File: src/rtl/vec_lane_exec.sv
// Lane-wise vector execute unit: six 8-bit lanes, single-cycle ALU ops and a
// lane-serial six-cycle multiply, writing back through a one-cycle we3 strobe.
module vec_lane_exec (
    input  logic        clk,
    input  logic        rst_n,
    input  logic        start,
    input  logic [2:0]  op,
    input  logic [47:0] src_a,
    input  logic [47:0] src_b,
    input  logic [3:0]  dest,
    output logic        busy,
    output logic        done,
    output logic        err,
    output logic        we3,
    output logic [3:0]  ra3,
    output logic [47:0] wd3
);

    localparam logic [2:0] OpAdd = 3'b000;
    localparam logic [2:0] OpSub = 3'b001;
    localparam logic [2:0] OpAnd = 3'b010;
    localparam logic [2:0] OpOr  = 3'b011;
    localparam logic [2:0] OpXor = 3'b100;
    localparam logic [2:0] OpMul = 3'b101;
    localparam logic [2:0] OpShl = 3'b110;

    typedef enum logic [1:0] {StIdle, StMul, StWb} state_e;

    state_e      state_q;
    logic [2:0]  cnt_q;
    logic [47:0] a_q;
    logic [47:0] b_q;
    logic [47:0] result_q;
    logic [3:0]  dest_q;

    logic [47:0] alu_res;
    logic [47:0] mul_res;
    logic [5:0]  lane_lsb;
    logic [7:0]  prod;
    logic        req_bad;

    assign busy    = (state_q != StIdle);
    assign req_bad = (op == 3'b111) || (dest > 4'd13);

    always_comb begin
        alu_res = 48'h0;
        for (int i = 0; i < 6; i++) begin
            case (op)
                OpAdd:   alu_res[8*i +: 8] = src_a[8*i +: 8] + src_b[8*i +: 8];
                OpSub:   alu_res[8*i +: 8] = src_a[8*i +: 8] - src_b[8*i +: 8];
                OpAnd:   alu_res[8*i +: 8] = src_a[8*i +: 8] & src_b[8*i +: 8];
                OpOr:    alu_res[8*i +: 8] = src_a[8*i +: 8] | src_b[8*i +: 8];
                OpXor:   alu_res[8*i +: 8] = src_a[8*i +: 8] ^ src_b[8*i +: 8];
                OpShl:   alu_res[8*i +: 8] = src_a[8*i +: 8] << src_b[8*i +: 3];
                default: alu_res[8*i +: 8] = 8'h00;
            endcase
        end
    end

    // 8-bit operands in an 8-bit context keep only the low byte of the product.
    always_comb begin
        lane_lsb = {cnt_q, 3'b000};
        prod     = a_q[lane_lsb +: 8] * b_q[lane_lsb +: 8];
        mul_res  = result_q;
        mul_res[lane_lsb +: 8] = prod;
    end

    always_ff @(posedge clk or negedge rst_n) begin
        if (!rst_n) begin
            state_q  <= StIdle;
            cnt_q    <= 3'd0;
            a_q      <= 48'h0;
            b_q      <= 48'h0;
            result_q <= 48'h0;
            dest_q   <= 4'd0;
            done     <= 1'b0;
            err      <= 1'b0;
            we3      <= 1'b0;
            ra3      <= 4'd0;
            wd3      <= 48'h0;
        end else begin
            done <= 1'b0;
            err  <= 1'b0;
            we3  <= 1'b0;
            case (state_q)
                StIdle: begin
                    if (start) begin
                        if (req_bad) begin
                            err <= 1'b1;
                        end else if (op == OpMul) begin
                            a_q     <= src_a;
                            b_q     <= src_b;
                            dest_q  <= dest;
                            cnt_q   <= 3'd0;
                            state_q <= StMul;
                        end else begin
                            // Write-back outputs are loaded here so they are live during WB.
                            result_q <= alu_res;
                            dest_q   <= dest;
                            we3      <= 1'b1;
                            done     <= 1'b1;
                            ra3      <= dest;
                            wd3      <= alu_res;
                            state_q  <= StWb;
                        end
                    end
                end
                StMul: begin
                    result_q <= mul_res;
                    if (cnt_q == 3'd5) begin
                        cnt_q   <= 3'd0;
                        we3     <= 1'b1;
                        done    <= 1'b1;
                        ra3     <= dest_q;
                        wd3     <= mul_res;
                        state_q <= StWb;
                    end else begin
                        cnt_q <= cnt_q + 3'd1;
                    end
                end
                StWb:    state_q <= StIdle;
                default: state_q <= StIdle;
            endcase
        end
    end

endmodule
File: config.mk
export PLATFORM = ihp-sg13g2
export DESIGN_NAME = vec_lane_exec
export DESIGN_NICKNAME = d
export VERILOG_FILES = /design/src/rtl/vec_lane_exec.sv
export SDC_FILE = /design/constraint.sdc
export NUM_CORES = 1
export LEC_CHECK = 0
export BUFFER_PORTS_ARGS = -buffer_cell sg13g2_buf_2
export CAP_MARGIN = 20
export CORE_MARGIN = 20
export CORE_UTILIZATION = 45
export CTS_CLUSTER_DIAMETER = 200
export DETAILED_ROUTE_END_ITERATION = 16
export SYNTH_ARGS = -nofsm -noshare
export SYNTH_HDL_FRONTEND = slang
export SYNTH_SLANG_ARGS = --single-unit
File: constraint.sdc
create_clock -name clk -period 3.1 [get_ports clk]
set_input_delay 0.62 -clock clk [delete_from_list [all_inputs] [get_ports clk]]
set_output_delay 0.62 -clock clk [all_outputs]
set_load 0.05 [all_outputs]
==> metrics.txt, run 1 <==
Cells after Synth roughly 2300; min setup slack post-route 0.1105 ns; Setup-failing EPs final 0; Place WS 0.05830 ns; post-synthesis sequential area ratio 0.3162; Synth-to-Final Area Change 8.886%; first-pass GRT wire length 127800 um; final WL 87480 um; vias in the first global route 17110; IO Pins 162; Initial DRC Count ~1500; CP Data Required Time approximately 3.3 ns; clock latency on the worst-skew pair 0.31 ns; Worst setup EP type flip-flop; Slew @ Worst Pin 0.6486 ns; total power draw 17040 uW; crit start category flip-flop; CTS tree done; Remaining Overflow, GRT 0; syn_area_per_cell 13.35 um2; Final ANT Viol Nets 0; TritonCTS Buffers 31; share of post-route cells with drive strength above 1 0.09582; CTS max path bufs 3; Initial DRT Pass Iterations 5; CTS Hold Bufs 0; GPL Wtd Cong 0.5534; CTS root buf buf_8; Synth Register Bits a little over 200; P per Cell Area 500.0 nW/um2; leakage 2.335 uW; Yosys warnings 1; I/O Buffers 161; most frequent cell after synthesis o21ai_1; Mapped Nets 2451; core footprint slightly below 70000 um2; Pins Over Slew Limit 0; final hold vios 0; slew margin rel. 0.7413; Synth area leaders dfrbpq_1 32%, o21ai_1 9.4%, mux2_1 8.5%; largest net degree at the start of global routing 9; skew final 0.008896 ns; max-cap violation count 0; Die Ht around 300 um; DR WL/cell 34.21 um; clk sinks 202; width of the die 303.7 um; library cells used by synthesis 35; Die Footprint 92260 um2; GRT Overall Usage 0.1192; IR drop worst, VDD around 0.053 V; Reg clk slew, reported paths 0.03 ns; Max FO, Critical Path 8; TAP cells 0; total number of vias 17980; Primary FF master, synth dfrbpq_1; Starting Density 0.4554; min cycle time layout 2.990 ns; Commonest cells post-synth 326 x o21ai_1, 294 x nand2_1, 252 x buf_1, 202 x dfrbpq_1, 181 x a21oi_1; number of diodes 0; share of the synthesized area in the top cell type 0.3162; nets 2662; WP data arrival 3.16 ns; status completed; Rows between 60 and 70; Max Fclk 0.3345 GHz; vias per cell 7.031; leading area contributor after synthesis dfrbpq_1; Tcrit/Tclk final 0.9644; DRC 0; initial antenna violation count 0; CP Class flip-flop to flip-flop; Worst Hold Class flip-flop to flip-flop; max-fanout violation count 0; H-tree levels 2; Post-Syn Area between 30000 and 40000 um2; DP Wirelength 71410 um
cells by family after synthesis:
family	synth area share
AOI/OAI and AO/OA	0.2149
xor gates and xnor gates	0.07931
DFF	0.3162
buffers and inverters	0.09189
muxes	0.09316
and+or+nand+nor	0.2046
what timing repair did:
action | 4_1_cts | 5_1_grt
setup endpoints to repair | 0 | 37
resized for setup | 0 | 1
setup buffers | 0 | 26
worst max-delay path: stages, from the launching register on:
cell,delay (ns)
dfrbpq_1,0.23
buf_1,0.11
inv_1,0.14
buf_1,0.21
o21ai_1,0.10
o21ai_1,0.18
buf_1,0.12
a22oi_1,0.15
xnor2_1,0.14
xnor2_1,0.21
a21o_1,0.21
a22oi_1,0.13
o21ai_1,0.15
nand2_1,0.08
a221oi_1,0.20
xor2_1,0.20
buf_2,0.18
a221oi_1,0.10
per-stage QoR:
| stage | area [um2] | util | TNS [ns] | hold WS, ns | cells |
|---|---|---|---|---|---|
| 6_report | 34080 | 0.4959 | 0 | 0.2826 | 2557 |
| 5_1_grt | 34080 | 0.4959 | -0.05889 | 0.2979 | 2557 |
| 4_1_cts | 33880 | 0.4929 | 0 | 0.2835 | 2531 |
| 3_5_place_dp | 32450 | 0.4721 | 0 | 0.2763 | 2497 |
| 3_3_place_gp | 32450 | 0.4721 | 0 | 0.2726 | 2497 |
| 2_1_floorplan | 31300 | - | 0 | 0.2622 | 2345 |
power by group:
group,switching [uW],internal (uW),total [uW]
logic,5790,3250,9040
registers,544,5180,5720
clock network,809,1470,2280
metal layers:
| layer | wire length, um | vias to the layer above | share of wire | track usage |
|---|---|---|---|---|
| Metal5 | 112 | - | 0.0013 | 0 |
| Metal1 | - | 8599 | - | - |
| Metal4 | 6477 | 20 | 0.074 | 0.008648 |
| Metal3 | 39820 | 858 | 0.46 | 0.1940 |
| Metal2 | 41070 | 8501 | 0.47 | 0.2841 |
placed cells by master, fill, tap and decap left out, types with 24 or more instances in the layout:
cell / instances
buf_16: 29
nand2b_1: 73
a221oi_1: 52
a21oi_1: 181
and2_1: 31
a22oi_1: 90
nor2b_1: 35
inv_1: 64
mux2_1: 146
dfrbpq_1: 202
o21ai_1: 326
xnor2_1: 106
a21o_1: 31
buf_1: 282
xor2_1: 65
nand3_1: 64
nand2_1: 294
or2_1: 24
buf_2: 191
nor3_1: 60
nor2_1: 132
worst paths after layout:
kind / start / to / slack [ns] / cells after the start
setup / recovery: cnt_q[0] / result_q[15] / 0.11 / 17
hold / removal: ra3[3] / ra3[3] / 0.28 / 2
setup reg to reg: cnt_q[0] / result_q[15] / 0.11 / 17
hold reg to reg: ra3[3] / ra3[3] / 0.28 / 2
max in group asynchronous: rst_n / b_q[31] / 1.59 / 5
min in group asynchronous: rst_n / result_q[43] / 0.73 / 2
registers in the layout (all words and copies together), names as in the netlist:
signal,count
a_q,48
b_q,48
cnt_q,3
dest_q,4
err,1
ra3,4
result_q,43
state_q,2
wd3,48
we3,1
area by class of cell:
cell class | instances | area, um2
Fill cell | 4140 | 34650
Multi-Input combinational cell | 1777 | 18530
Sequential cell | 202 | 9896
Timing Repair Buffer | 479 | 3866
Clock buffer | 34 | 1433
Inverter | 65 | 355.6
Power figures use the tool's default switching activity.
==> run 2: changes to the inputs <==
- GPL_ROUTABILITY_DRIVEN: unset -> 0
- MAX_ROUTING_LAYER: unset -> Metal4
- PLACE_DENSITY: unset -> 0.66
- clock period: 3.1 -> 2.5 ns (I/O delays scaled with it)
==> metrics.txt, run 2 (same netlist as run 1, synthesis figures left out) <==
Final ANT Viol Nets 0; share of post-route cells with drive strength above 1 0.1241; routed length on Metal4 7239 um; Remaining Overflow, GRT 0; status finished with violations; CP Class flip-flop to flip-flop; Largest stage delay, worst path 0.21 ns; final WL 91430 um; max-fanout violation count 0; CP Data Required Time 2.65 ns; slowest CP cell dfrbpq_2; max-cap violation count 0; final cell area excluding filler cells 36350 um2; Initial DRC Count around 1700; vias in the first global route 18100; Levels on crit path 17; TritonCTS Buffers 31; H-tree levels 2; most common cell after layout, fill and taps aside buf_1; Slew @ Worst Pin 0.3989 ns; DR WL Metal3 40680 um; Setup-failing EPs final 35; reg2reg end result_q[15]; Worst R2R Start cnt_q[2]; Initial DRT Pass Iterations 5; skew final ~0.017 ns; TAP cells 0; nets roughly 2900; CP delay by family, top XOR/XNOR gates; DR WL/cell 33.08 um; dpl cell area 34170 um2; Critical Path, Cell by Cell buf_1 > buf_2 > and2_2 > buf_8 > nand2_2 > a22oi_1 > buf_2 > nor3_1 > nor4_2 > xor2_1 > xnor2_1 > o21ai_1 > xnor2_1 > xnor2_1 > xor2_1 > buf_8 > a221oi_1; IO Pins 162; CTS root buf buf_8; min cycle time layout between 2 and 3 ns; RSZ-0062 raised after global routing true; most frequent cells in the layout 421 x buf_1, 326 x o21ai_1, 291 x nand2_1; leakage 2.235 uW; DP Wirelength 74720 um; GRT Overall Usage 0.1727; initial antenna violation count 0; wire length on Metal2 43510 um; CTS tree done; largest net degree at the start of global routing 9; failing checks negative setup slack; number of diodes 0; Starting Density 0.4554; min setup slack post-route -0.2373 ns; core footprint 68730 um2; final hold vios 0; P per Cell Area 671.4 nW/um2; Die Ht 303.7 um; Rows 69; total number of vias 18970; CP bufs+invs 5; Reg clk slew, reported paths about 0.03 ns; WP data arrival between 2 and 3 ns; Reg2Reg Setup Slack -0.24 ns; Pins Over Slew Limit 0; IR drop worst, VDD around 0.044 V; CP most frequent cell xnor2_1; crit path launch cnt_q[2]; CTS max path bufs 3; clk sinks about 200; crit start category flip-flop; DRC 0; Regs by FF count a_q: 48 flops, b_q: 48 flops, wd3: 48 flops; vias per cell 6.864; Place WS -0.3882 ns; Filler Cell Count 3999; Final Util 0.5288; Worst Hold Class flip-flop to flip-flop; I/O Buffers 161; Synth-to-Final Area Change 16.12%; width of the die slightly above 300 um; slew margin rel. 0.8409; first-pass GRT wire length about 130000 um; Worst R2R Path Depth 17; hold depth 2; Max FO, Critical Path 7; Tcrit/Tclk final 1.095; CP endpoint result_q[15]; WHS 0.2805 ns; Max Fclk 0.3653 GHz; Die Footprint a little over 90000 um2; clock latency on the worst-skew pair 0.31 ns; Worst setup EP type flip-flop
==> run 2: changes by cell type in the layout (fill, tap and decap cells not counted), moves of 4 or more <==
cell,before,now
buf_4,6,10
buf_1,282,421
buf_2,191,228
nor3_2,0,7
a21oi_2,0,10
buf_8,5,29
nor3_1,60,53
a21oi_1,181,171
==> run 2: layer usage <==
layer | track usage | share of wire | vias up
Metal1 | - | - | 9029
Metal2 | 0.3056 | 0.48 | 8985
Metal3 | 0.1974 | 0.44 | 959
Metal4 | 0.008510 | 0.079 | 0
Metal5 | - | 0 | -
==> run 2: worst min path at each step <==
stage | start | to
after floorplan | result_q[21] | result_q[21]
after global placement | ra3[2] | ra3[2]
after detailed placement | ra3[1] | ra3[1]
after CTS | ra3[1] | ra3[1]
after global routing | result_q[45] | result_q[45]
final | ra3[2] | ra3[2]
==> run 2: per-stage QoR <==
stage | power, uW | cells | setup TNS [ns]
floorplan | 14560 | 2345 | 0
global placement | 19560 | 2681 | -2.379
detailed placement | 19910 | 2685 | -9.208
CTS | 23290 | 2747 | -1.491
global route | 25440 | 2764 | -10.94
finish | 24400 | 2764 | -3.845
==> run 2: power breakdown <==
part           total, uW  switching [uW]  internal, uW
Sequential          7130             709          6420
Combinational      14400            8010          6430
Clock               2820            1000          1820
==> run 2: cell type report <==
cell class,count,area [um2],area share
clock buffers,34,1433,0.03944
inverters,65,357.4,0.009834
multi-input cells,1777,18680,0.5140
flip-flops and latches,202,9901,0.2724
repair buffers,686,5971,0.1643
==> run 2: what timing repair did <==
action | in CTS | in global routing
pin swaps | 48 | 61
setup buffers | 30 | 19
gates resized for setup | 49 | 22
setup endpoints to repair | 54 | 63
hold buffers | 0 | 0
==> run 2: worst register-to-register path, stage delays in order, from the launching register on <==
cell      delay [ns]
dfrbpq_2        0.21
buf_1           0.11
buf_2           0.09
and2_2          0.15
buf_8           0.11
nand2_2         0.06
a22oi_1         0.19
buf_2           0.15
nor3_1          0.06
nor4_2          0.20
xor2_1          0.17
xnor2_1         0.13
o21ai_1         0.17
xnor2_1         0.13
xnor2_1         0.21
xor2_1          0.17
buf_8           0.13
a221oi_1        0.16
==> run 3: changes to the inputs <==
- PLACE_DENSITY: 0.66 -> unset
- clock period: 2.5 -> 2.9 ns (I/O delays scaled with it)
==> metrics.txt, run 3 (same netlist as run 1, synthesis figures left out) <==
status completed; Tcrit/Tclk final 0.9513; Rows between 60 and 70; crit start category flip-flop; total number of vias between 15000 and 20000; min cycle time layout 2.759 ns; Setup-failing EPs final 0; most common cell after layout, fill and taps aside o21ai_1; Sequential Power Share 0.315; Regs by FF count a_q: 48 flops, b_q: 48 flops, wd3: 48 flops; clock share of power 0.125; CTS tree done; max-cap violation count 0; WHS 0.2821 ns; number of diodes 0; vias per cell 6.978; Synth-to-Final Area Change 9.739%; Final ANT Viol Nets 0; Worst Hold Class flip-flop to flip-flop; Initial DRC Count 1307; Max FO, Critical Path 8; CP Class flip-flop to flip-flop; core footprint 68730 um2; most frequent cells in the layout 326 x o21ai_1, 295 x buf_1, 293 x nand2_1; first-pass GRT wire length ~130000 um; GRT Overall Usage 0.1658; Largest stage delay, worst path approximately 0.25 ns; setup TNS 0 ns; WP data arrival ~3 ns; Critical Path, Cell by Cell buf_8 > buf_1 > nand2b_1 > a21oi_1 > o21ai_1 > buf_1 > a22oi_1 > xnor2_1 > xnor2_1 > a21o_1 > a22oi_1 > o21ai_1 > nand2_1 > a221oi_1 > xor2_1 > buf_8 > a221oi_1; Remaining Overflow, GRT 0; DR WL/cell 34.19 um; Die Ht 303.7 um; slowest CP cell dfrbpq_2; Die Footprint about 92000 um2; DP Wirelength 71970 um; slew margin rel. 0.8086; reg2reg end result_q[7]; Starting Density 0.4554; final cell area excluding filler cells 34350 um2; TritonCTS Buffers 31; Worst R2R Path Depth 17; P_sw ~8000 uW; I/O Buffers 161; initial antenna violation count 0; sw frac 0.4137; width of the die 303.7 um; DRC 0; CTS root buf buf_8; max-fanout violation count 0; share of post-route cells with drive strength above 1 0.1005; TAP cells 0; clk sinks 202; Initial DRT Pass Iterations 5; CP Data Required Time roughly 3.1 ns; Max Fclk about 0.36 GHz; Combinational Power Share 0.560; Hold Path Origin wd3[16]; Worst setup EP type flip-flop; final WL approximately 88000 um; CTS Hold Bufs 0; CTS max path bufs 3; Reg clk slew, reported paths 0.03 ns; Pins Over Slew Limit 0; final hold vios 0; Endpoint, Worst Hold wd3[16]; P per Cell Area approximately 570 nW/um2; nets 2683; vias in the first global route about 17000; clock latency on the worst-skew pair roughly 0.32 ns; IO Pins 162; leakage around 2.3 uW; Reg2Reg Setup Slack roughly 0.14 ns; Internal Dissipation 11420 uW; skew final around 0.018 ns; Worst R2R Start cnt_q[1]; Slew @ Worst Pin 0.4800 ns; hold depth 2; IR drop worst, VDD 0.02550 V; dpl cell area 32650 um2; largest net degree at the start of global routing 9; H-tree levels 2
run 3: cell count changes in the layout (fill, tap and decap cells not counted), sizes merged:
cell / before / now
buf: 720 / 534
run 3: how the worst max path moves through the flow:
stage,slack [ns],cells after the start,start,end
after floorplan,0.39,17,op[0],wd3[47]
after global placement,0.09,15,op[1],result_q[15]
after detailed placement,0.02,15,op[1],result_q[14]
after CTS,0.06,17,cnt_q[1],result_q[7]
after global routing,-0.08,17,cnt_q[1],result_q[6]
final,0.14,17,cnt_q[1],result_q[7]
run 3: layout make-up:
cell class,instances,area [um2]
sequential,202,9899
timing repair buffer,500,4108
inverter,65,357.4
fill,4143,34380
multi-input combinational,1777,18550
clock buffer,34,1433
run 3: critical path, delay by kind of cell (launching register included):
kind                      cells  cell delay [ns]
buffers and inverters         4             0.49
DFF                           1             0.25
and+or+nand+nor               2             0.17
AOI/OAI and AO/OA             8             1.18
xor gates and xnor gates      3             0.50
run 3: per-stage QoR:
stage	power, uW	cells	worst slack, ns	utilization
floorplan	12560	2345	0.3910	-
global placement	16290	2514	0.09120	0.4750
detailed placement	16600	2514	0.02224	0.4750
CTS	19080	2548	0.06077	0.4958
global route	20450	2578	-0.07694	0.4997
finish	19490	2578	0.1413	0.4997
run 3: metal layers:
metal / vias up / wire length, um / track usage
Metal3: 975 / 39890 / 0.1944
Metal5: - / 0 / -
Metal1: 8642 / - / -
Metal4: 0 / 7897 / 0.01007
Metal2: 8372 / 40360 / 0.2852
run 3: what timing repair did:
| action | 4_1_cts | 5_1_grt |
|---|---|---|
| gates resized for setup | 0 | 13 |
| setup buffers | 0 | 30 |
| setup endpoints to repair | 0 | 37 |
run 3: power groups by stage:
| stage | Clock, uW | Combinational (uW) | Sequential [uW] |
|---|---|---|---|
| after global placement | 0 | 10100 | 6160 |
| after detailed placement | 0 | 10400 | 6170 |
| after global routing | 2530 | 11700 | 6240 |
| after CTS | 2440 | 10500 | 6150 |
| final | 2440 | 10900 | 6140 |
| after floorplan | 0 | 6180 | 6380 |
